`src/rtl/mips_pkg.sv`:
```
// mips_pkg: shared ALU op encoding, opcode/funct and stage constants, and control decode for the MIPS decode stage
package mips_pkg;
  typedef enum logic [3:0] {
    ALU_ADD = 4'd0,
    ALU_SUB = 4'd1,
    ALU_AND = 4'd2,
    ALU_OR  = 4'd3,
    ALU_SLT = 4'd4,
    ALU_SLL = 4'd5,
    ALU_SRL = 4'd6,
    ALU_MUL = 4'd7
  } alu_op_t;
  typedef enum logic [1:0] {DEST_RT, DEST_RD, DEST_RA} dest_sel_t;
  localparam logic [5:0] OP_RTYPE = 6'h00;
  localparam logic [5:0] OP_J     = 6'h02;
  localparam logic [5:0] OP_JAL   = 6'h03;
  localparam logic [5:0] OP_BEQ   = 6'h04;
  localparam logic [5:0] OP_BNE   = 6'h05;
  localparam logic [5:0] OP_ADDI  = 6'h08;
  localparam logic [5:0] OP_SLTI  = 6'h0A;
  localparam logic [5:0] OP_ANDI  = 6'h0C;
  localparam logic [5:0] OP_ORI   = 6'h0D;
  localparam logic [5:0] OP_MUL   = 6'h1C;
  localparam logic [5:0] OP_LW    = 6'h23;
  localparam logic [5:0] OP_SW    = 6'h2B;
  localparam logic [5:0] FN_SLL   = 6'h00;
  localparam logic [5:0] FN_SRL   = 6'h02;
  localparam logic [5:0] FN_ADD   = 6'h20;
  localparam logic [5:0] FN_SUB   = 6'h22;
  localparam logic [5:0] FN_AND   = 6'h24;
  localparam logic [5:0] FN_OR    = 6'h25;
  localparam logic [5:0] FN_SLT   = 6'h2A;
  localparam logic [5:0] FN_MUL   = 6'h02;
  localparam logic [2:0] STAGE_FETCH  = 3'd0;
  localparam logic [2:0] STAGE_DECODE = 3'd1;
  localparam logic [2:0] STAGE_EXEC   = 3'd2;
  localparam logic [2:0] STAGE_MEM    = 3'd3;
  localparam logic [2:0] STAGE_WB     = 3'd4;
  localparam logic [4:0] LINK_REG = 5'd31;
  typedef struct packed {
    alu_op_t   alu_op;
    logic      alu_src;
    logic      reg_write;
    logic      mem_read;
    logic      mem_write;
    logic      branch_eq;
    logic      branch_ne;
    logic      jump;
    logic      link;
    logic      illegal;
    logic      zero_ext;
    dest_sel_t dest_sel;
  } ctrl_t;
  function automatic ctrl_t ctrl_decode(input logic [5:0] op, input logic [5:0] fn);
    ctrl_t c;
    c = '0;
    c.alu_op = ALU_ADD;
    c.dest_sel = DEST_RT;
    case (op)
      OP_RTYPE: begin
        c.dest_sel = DEST_RD;
        c.reg_write = 1'b1;
        case (fn)
          FN_ADD:  c.alu_op = ALU_ADD;
          FN_SUB:  c.alu_op = ALU_SUB;
          FN_AND:  c.alu_op = ALU_AND;
          FN_OR:   c.alu_op = ALU_OR;
          FN_SLT:  c.alu_op = ALU_SLT;
          FN_SLL:  c.alu_op = ALU_SLL;
          FN_SRL:  c.alu_op = ALU_SRL;
          default: c.illegal = 1'b1;
        endcase
      end
      OP_MUL: begin
        c.dest_sel = DEST_RD;
        c.reg_write = 1'b1;
        c.alu_op = ALU_MUL;
        c.illegal = fn != FN_MUL;
      end
      OP_ADDI: {c.alu_src, c.reg_write} = 2'b11;
      OP_SLTI: begin
        {c.alu_src, c.reg_write} = 2'b11;
        c.alu_op = ALU_SLT;
      end
      OP_ANDI: begin
        {c.alu_src, c.reg_write, c.zero_ext} = 3'b111;
        c.alu_op = ALU_AND;
      end
      OP_ORI: begin
        {c.alu_src, c.reg_write, c.zero_ext} = 3'b111;
        c.alu_op = ALU_OR;
      end
      OP_LW:  {c.alu_src, c.reg_write, c.mem_read} = 3'b111;
      OP_SW:  {c.alu_src, c.mem_write} = 2'b11;
      OP_BEQ: begin
        c.branch_eq = 1'b1;
        c.alu_op = ALU_SUB;
      end
      OP_BNE: begin
        c.branch_ne = 1'b1;
        c.alu_op = ALU_SUB;
      end
      OP_J:   c.jump = 1'b1;
      OP_JAL: begin
        {c.jump, c.link, c.reg_write} = 3'b111;
        c.dest_sel = DEST_RA;
      end
      default: c.illegal = 1'b1;
    endcase
    // an illegal word must not disturb architectural state downstream
    if (c.illegal) begin
      c.reg_write = 1'b0;
      c.alu_op = ALU_ADD;
    end
    return c;
  endfunction
endpackage

```
`src/rtl/reg_file.sv`:
```
// reg_file: 32x32 register file, two combinational reads, one synchronous write, register 0 hardwired to zero
//   clock, reset_n : clock and synchronous active-low clear of every register
//   i_ra, i_rb     : read addresses; o_a, o_b: read data
//   i_we, i_wa, i_wd : write enable, address, data
module reg_file #(
  parameter int REG_COUNT = 32,
  parameter int DATA_W = 32,
  localparam int AW = $clog2(REG_COUNT)
) (
  input  logic              clock,
  input  logic              reset_n,
  input  logic [AW-1:0]     i_ra,
  input  logic [AW-1:0]     i_rb,
  output logic [DATA_W-1:0] o_a,
  output logic [DATA_W-1:0] o_b,
  input  logic              i_we,
  input  logic [AW-1:0]     i_wa,
  input  logic [DATA_W-1:0] i_wd
);
  logic [REG_COUNT-1:0][DATA_W-1:0] r_mem;
  always_ff @(posedge clock)
    if (!reset_n) r_mem <= '0;
    else if (i_we && i_wa != '0) r_mem[i_wa] <= i_wd;
  assign o_a = i_ra == '0 ? '0 : r_mem[i_ra];
  assign o_b = i_rb == '0 ? '0 : r_mem[i_rb];
endmodule

```
`src/rtl/decode.sv`:
```
// decode: MIPS decode stage; captures the instruction at stage 1, reads operands, latches fields and control
//   clock, reset_n        : clock and synchronous active-low reset
//   stage                 : shared stage counter (capture at 1, writeback at 4)
//   instr_in              : instruction word from fetch
//   wb_en/wb_addr/wb_data : register writeback request, honoured only at stage 4
//   outputs               : operands, immediate, fields and control, held from stage 2 until the next capture
module decode import mips_pkg::*; #(
  parameter int REG_COUNT = 32,
  parameter int DATA_W = 32,
  localparam int AW = $clog2(REG_COUNT)
) (
  input  logic              clock,
  input  logic              reset_n,
  input  logic [2:0]        stage,
  input  logic [DATA_W-1:0] instr_in,
  input  logic              wb_en,
  input  logic [AW-1:0]     wb_addr,
  input  logic [DATA_W-1:0] wb_data,
  output logic [DATA_W-1:0] rs_data,
  output logic [DATA_W-1:0] rt_data,
  output logic [DATA_W-1:0] imm_ext,
  output logic [4:0]        shamt,
  output logic [AW-1:0]     dest_addr,
  output logic [25:0]       jump_target,
  output logic [3:0]        alu_op,
  output logic              alu_src,
  output logic              reg_write,
  output logic              mem_read,
  output logic              mem_write,
  output logic              branch_eq,
  output logic              branch_ne,
  output logic              jump,
  output logic              link,
  output logic              illegal
);
  logic [DATA_W-1:0] w_rs_val, w_rt_val, w_imm;
  logic [AW-1:0] w_dest;
  ctrl_t w_ctrl;
  assign w_ctrl = ctrl_decode(instr_in[31:26], instr_in[5:0]);
  assign w_imm = w_ctrl.zero_ext ? {{(DATA_W-16){1'b0}}, instr_in[15:0]} : {{(DATA_W-16){instr_in[15]}}, instr_in[15:0]};
  assign w_dest = w_ctrl.dest_sel == DEST_RD ? instr_in[15:11] : w_ctrl.dest_sel == DEST_RA ? LINK_REG : instr_in[20:16];
  reg_file #(.REG_COUNT(REG_COUNT), .DATA_W(DATA_W)) u_rf (
    .clock  (clock),
    .reset_n(reset_n),
    .i_ra   (instr_in[25:21]),
    .i_rb   (instr_in[20:16]),
    .o_a    (w_rs_val),
    .o_b    (w_rt_val),
    .i_we   (stage == STAGE_WB && wb_en),
    .i_wa   (wb_addr),
    .i_wd   (wb_data)
  );
  always_ff @(posedge clock)
    if (!reset_n) begin
      {rs_data, rt_data, imm_ext, shamt, dest_addr, jump_target} <= '0;
      {alu_op, alu_src, reg_write, mem_read, mem_write} <= '0;
      {branch_eq, branch_ne, jump, link, illegal} <= '0;
    end else if (stage == STAGE_DECODE) begin
      rs_data <= w_rs_val;
      rt_data <= w_rt_val;
      imm_ext <= w_imm;
      shamt <= instr_in[10:6];
      dest_addr <= w_dest;
      jump_target <= instr_in[25:0];
      alu_op <= w_ctrl.alu_op;
      alu_src <= w_ctrl.alu_src;
      reg_write <= w_ctrl.reg_write;
      mem_read <= w_ctrl.mem_read;
      mem_write <= w_ctrl.mem_write;
      branch_eq <= w_ctrl.branch_eq;
      branch_ne <= w_ctrl.branch_ne;
      jump <= w_ctrl.jump;
      link <= w_ctrl.link;
      illegal <= w_ctrl.illegal;
    end
endmodule

```
`config.mk`:
```
export PLATFORM = ihp-sg13g2
export DESIGN_NAME = decode
export DESIGN_NICKNAME = d
export VERILOG_FILES = /design/src/rtl/mips_pkg.sv /design/src/rtl/reg_file.sv /design/src/rtl/decode.sv
export SDC_FILE = /design/constraint.sdc
export NUM_CORES = 2
export LEC_CHECK = 0
export ABC_AREA = 1
export BUFFER_PORTS_ARGS = -buffer_cell sg13g2_buf_1
export CELL_PAD_IN_SITES_DETAIL_PLACEMENT = 0
export CELL_PAD_IN_SITES_GLOBAL_PLACEMENT = 1
export CORE_MARGIN = 20
export CORE_UTILIZATION = 53
export DETAILED_ROUTE_END_ITERATION = 12
export HOLD_SLACK_MARGIN = 0.1
export PLACE_DENSITY_LB_ADDON = 0.1
export SKIP_LAST_GASP = 1
export SYNTH_ARGS = -nofsm -noshare
export SYNTH_HDL_FRONTEND = slang
export SYNTH_SLANG_ARGS = --single-unit
```
`constraint.sdc`:
```
create_clock -name clock -period 3.75 [get_ports clock]
set_clock_uncertainty 0.2 [all_clocks]
set_input_delay 0.5625 -clock clock [delete_from_list [all_inputs] [get_ports clock]]
set_output_delay 0.5625 -clock clock [all_outputs]
set_load 0.005 [all_outputs]
```
---- After elaboration in Yosys (flattened, before gate mapping) ----
Cells that the tools add are included.
storage, ports and cells
  register bits after elaboration ......... 1169
  bits of input ports ..................... 75
  output and inout bits ................... 145
  word-level logic and storage cells ...... 118
cells by class
  magnitude comparators ................... 4
  equality and inequality tests ........... 22
  multiplexer cells ....................... 28
  reductions and logical operators ........ 16
operator list
  cell                                                                          count
  1024-bit bitwise mux                                                          1
  32-bit binary-select mux with 5-bit select                                    2
  32-bit two-way mux                                                            6
  32-bit demux with 5-bit select                                                1
  6-bit == test, second input constant                                          7
  6-bit by 4-bit == test with 1-bit output, second input constant               4
  4-bit one-hot mux with 6 select lines                                         1
  6-bit by 2-bit == test with 1-bit output, second input constant               3
  5-bit by 6-bit less-than comparator with 1-bit output, second input constant  3
  3-bit one-hot mux with 6 select lines                                         1
  6-bit by 3-bit == test with 1-bit output, second input constant               2
  6-bit zero test                                                               2
  1-bit two-way mux                                                             11
  5-bit zero test                                                               2
  5-bit two-way mux                                                             2
  10-bit OR reduction                                                           1
  2-bit OR reduction                                                            4
  8-bit OR reduction                                                            1
  7-bit OR reduction                                                            1
  6-bit by 5-bit == test with 1-bit output, second input constant               1
  6-bit by 2-bit != test with 1-bit output, second input constant               1
  6-bit OR reduction                                                            1
  5-bit by 1-bit >= comparator with 1-bit output, second input constant         1
  5-bit nonzero test                                                            1
  8 further kinds                                                               10

---- Longest topological paths before layout ----
  word-level depth ........................ 6
  depth in mapped cells ................... 14
  mapped depth without buffers ............ 11

---- Modules after synthesis ----
From an unflattened synthesis, not the netlist that was laid out.
unflattened totals
  cells, all modules ...................... 9278
  area total of the unflattened synthesis .. 126225.4 um^2
by module, submodules not included
  module    instances  cells an instance  area each (um^2)  seq. area each (um^2)
  reg_file  1          8691               117110.0          48596.9
  decode    1          587                9115.4            5290.8

---- Worst setup path after synthesis ----
Ideal clock, no wire load.
  path kind ............................... input-to-reg
  from .................................... input port stage[1]
  to ...................................... register u_rf.r_mem[520] (netlist name)
  setup time .............................. 0.123 ns
  data arrival time ....................... 1.372 ns
  data required time ...................... 3.427 ns
  path slack .............................. 2.055 ns
  cell stages on the path ................. 10
  path buffers ............................ 4
  cells stage by stage .................... nor2_2 > nand3_1 > nor2_2 > buf_8 > buf_16 > nand3_1 > buf_8 > buf_16 > o21ai_1 > a21oi_1
on the way
  longest elaborated chain between the ends .. 3
ends and longest elaborated chain
  element                          RTL line        text
  from (decl)                      decode.sv:14    input logic [2:0] stage,
  3-bit == test                    decode.sv:49    .i_we (stage == STAGE_WB && wb_en),
  1-bit logical AND                decode.sv:49
  1-bit logical AND                reg_file.sv:23  else if (i_we && i_wa != '0) r_mem[i_wa] <= i_wd;
  to (signal, indexed assignment)  reg_file.sv:23
  to (decl)                        reg_file.sv:20  logic [REG_COUNT-1:0][DATA_W-1:0] r_mem;
Every way passes these cells.
A chain may end at the register's enable or synchronous reset.

---- Worst setup path in the final report ----
  from .................................... input port instr_in[22]
  to ...................................... register rs_data[0]
on the way
  longest elaborated chain between the ends .. 3
  elaborated cells on any way between the ends .. 4
  classes of those cells .................. mux (3); reduce/logical (1)
ends and longest elaborated chain
  element                                     RTL line        text
  from (decl)                                 decode.sv:15    input logic [DATA_W-1:0] instr_in,
  32-bit binary-select mux with 5-bit select  reg_file.sv:24  assign o_a = i_ra == '0 ? '0 : r_mem[i_ra];
  32-bit two-way mux (implied by the code)    reg_file.sv:24
  32-bit two-way mux (*)                      reg_file.sv:24
  to (signal assigned)                        decode.sv:59    rs_data <= w_rs_val;
  to (decl)                                   decode.sv:19    output logic [DATA_W-1:0] rs_data,
Mark *: on every way between the ends. The rest lies on a longest branch, timed or not. The select of a mux whose other input is x is not followed.

==> qor.yml <==
cts:
  cts_buffer_depth: 4
  cts_buffers: 187
  clkSlewWorstSetupHoldPaths_ns: 0.03
  postCtsSetupBuffers: 0
  root_buffer: "buf_16"
  clkSinkCount: 1100
  clk_latency_ns: 0.44
  htree_levels: 5
  cts_tree: "done"
setup_path:
  cp-end-kind: "flop"
  timing.rr.start: "u_rf.r_mem[1000]"
  crit_arrival_ns: 3.07
  cp-start-kind: "primary input"
  worst-path-max-fanout: 7
  worst_ep_required_time_ns: 3.86
  worst_r2r_path_depth: 8
  reg2reg_to: "rt_data[8]"
  crit_start: "instr_in[22]"
  path_class: "in2reg"
  r2r_slack_ns: 2.20
status:
  violations: "max-fanout violations"
  status: "finished with violations"
detailed_routing:
  via_per_inst: 6.448
  vias: 70640
  postRouteAntennaNets: 0
  drtIter0Drc: 6280
  wl_metal3_um: 174000
  avgRoutedWirePerCell_um: 35.26
  dr.pass1.iters: 5
  wl_metal4_um: 35850
  drc: 0
  wl_metal2_um: 175000
  wl_um: 386200
cells_and_area:
  instances_no_fill: 10950
  layout.nets: 11020
  fin_area_um2: 139700
  drive_above_1_share: 0.03488
  area_growth_pct: 11.32
pwr:
  leakage_nw: 6556
  p_total_mw: 29.82
  powerDensity_nw_per_um2: 213.4
  peakVddDrop_mv: 20.26
timing:
  hold_ws_ns: 0.09963
  drv_fanout: 1
  hold_viol_final: 0
  finalCritPeriodShare: 0.7888
  clock.fmax_ghz: 0.3381
  relSlewSlack: 0.6837
  rsz0062_at_grt: "no"
  final.min_clock_period_ns: 2.958
  setup_tns_ns: 0
  slew_viol_final: 0
  final-setup-viol-count: 0
  tightest_slew_ns: 0.7931
grt:
  grt.total_usage: 0.1740
  grt_pass1_vias: 65220
  grt_max_degree: 17
  antenna_found_initial: 24
  grt_overflow: 0
  grt_pass1_wl_um: 545300
die:
  fp.dieW_um: 526.7
  tap_cells: 0
  dieArea_um2: 277400
  rows: 128
  num_io_pins: 220
  coreArea_um2: 235300
  initial_utilization: 0.5336
  fp.dieH_um: 526.7
logic_synthesis:
  synth_seq_area_share: 0.4293
  syn_area_per_cell_um2: 13.88
  ys_ff_latch: 1100
  synth_area_um2: 125500
  syn_inst: 9045
  synth_cell_types: 33
  ys.flop_type: "dfrbpq_1"
  synth_warnings: 1
place:
  port-buffer-count: 218
  dpl.hpwl_um: 303300
  globalplace.congestion: 0.5383
  placed_cells: 10730
  placed_area_um2: 130400
worst_hold_path:
  min_to: "u_rf.r_mem[691]"
  hold_path_class: "reg2reg"
  hold_path_depth: 2
  min_from: "u_rf.r_mem[691]"
run:
  max-cap-violations: 0
==> cell families (layout without fill, tap and decap cells) <==
| logic type | count (synthesis) | count (layout) | synth area share |
|---|---|---|---|
| and+or+nand+nor | 2638 | 2638 | 0.1673 |
| other | 2 | 1103 | 0.0001156 |
| AOI/OAI and AO/OA | 3297 | 3297 | 0.2395 |
| DFF | 1100 | 1100 | 0.4293 |
| buffers and inverters | 2008 | 2816 | 0.1639 |
==> worst max-delay path, stage by stage <==
cell and delay, ns:
dlygate4sd3_1 0.35, buf_1 0.14, nand2_1 0.47, inv_4 0.24
buf_1 0.36, buf_1 0.43, a21oi_1 0.15, a21oi_1 0.15
nand2_1 0.14, a21oi_1 0.09
==> layout by cell type (no fill, tap or decap), types with 6 or more instances in the layout <==
cell type / netlist / routed
a21oi_1: 1720 / 1720
a21oi_2: 15 / 15
a221oi_1: 7 / 7
a22oi_1: 10 / 10
buf_1: 291 / 1428
buf_16: 65 / 197
buf_2: 176 / 99
buf_4: 231 / 19
buf_8: 205 / 8
dfrbpq_1: 1100 / 1100
dlygate4sd3_1: 0 / 24
inv_1: 1020 / 1020
inv_2: 14 / 14
inv_4: 5 / 6
nand2_1: 1402 / 1402
nand2b_1: 8 / 8
nand3_1: 892 / 892
nand4_1: 10 / 10
nor2_1: 263 / 263
nor2_2: 14 / 14
nor2b_1: 14 / 14
nor3_1: 19 / 19
o21ai_1: 1541 / 1541
tiehi: 1 / 1100
==> how the worst max path moves through the flow <==
stage | end | slack [ns] | depth (start not counted)
floorplan | u_rf.r_mem[520] | 2.05 | 10
global placement | rt_data[31] | 0.59 | 12
detailed placement | rt_data[31] | 0.53 | 12
CTS | rs_data[0] | 0.98 | 10
global route | rs_data[0] | 0.81 | 10
finish | rs_data[0] | 0.79 | 10
==> stage by stage <==
stage	util	worst slack (ns)
global placement	0.5542	0.5920
finish	0.5940	0.7922
detailed placement	0.5542	0.5330
floorplan	-	2.055
global route	0.5940	0.8149
CTS	0.5937	0.9770
==> synth_stat cells, types with 3 or more instances <==
cell / count / share of area
a21oi_1: 1720 / 0.12
o21ai_1: 1541 / 0.11
nand2_1: 1402 / 0.081
dfrbpq_1: 1100 / 0.43
inv_1: 1020 / 0.044
nand3_1: 892 / 0.064
buf_1: 291 / 0.017
nor2_1: 263 / 0.015
buf_4: 231 / 0.027
buf_8: 205 / 0.039
buf_2: 176 / 0.013
buf_16: 65 / 0.023
nor3_1: 19 / 0.0014
a21oi_2: 15 / 0.0017
inv_2: 14 / 0.00081
nor2_2: 14 / 0.0012
nor2b_1: 14 / 0.0010
a22oi_1: 10 / 0.00086
nand4_1: 10 / 0.00087
nand2b_1: 8 / 0.00058
a221oi_1: 7 / 0.00081
inv_4: 5 / 0.00043
a21o_1: 4 / 0.00040
nand2_2: 4 / 0.00035
and2_1: 3 / 0.00022
nand3b_1: 3 / 0.00030
nor2b_2: 3 / 0.00030
==> final cells by class <==
| class | instances | area, um^2 |
|---|---|---|
| antenna | 2 | 10.89 |
| clock buffer | 197 | 8936 |
| clock inverter | 1 | 10.89 |
| fill | 13350 | 95520 |
| inverter | 1040 | 5726 |
| multi-input combinational | 5935 | 51060 |
| sequential | 1100 | 53890 |
| tie | 1101 | 7991 |
| timing repair buffer | 1578 | 12120 |
==> power breakdown <==
| part | internal [mW] | switching (mW) |
|---|---|---|
| Combinational | 0.549 | 1.58 |
| Clock | 7.65 | 4.02 |
| Sequential | 16.0 | 0.0350 |
==> layer usage <==
metal	vias to the layer above	global-route usage	share of wire
Metal1	33500	-	-
Metal2	33280	0.4019	0.45
Metal3	3750	0.2831	0.45
Metal4	101	0.02243	0.093
Metal5	-	0.001004	0.0034
==> state kept, by name (all words and copies together) (netlist names), 3 cells and up <==
signal       flops
u_rf.r_mem     992
rs_data         32
rt_data         32
imm_ext         17
jump_target     10
dest_addr        5
alu_op           3
==> timing repair <==
item                      CTS  global route
hold endpoints to repair   26             4
resized for setup           0             0
hold buffers               21             3
Power figures use the tool's default switching activity.
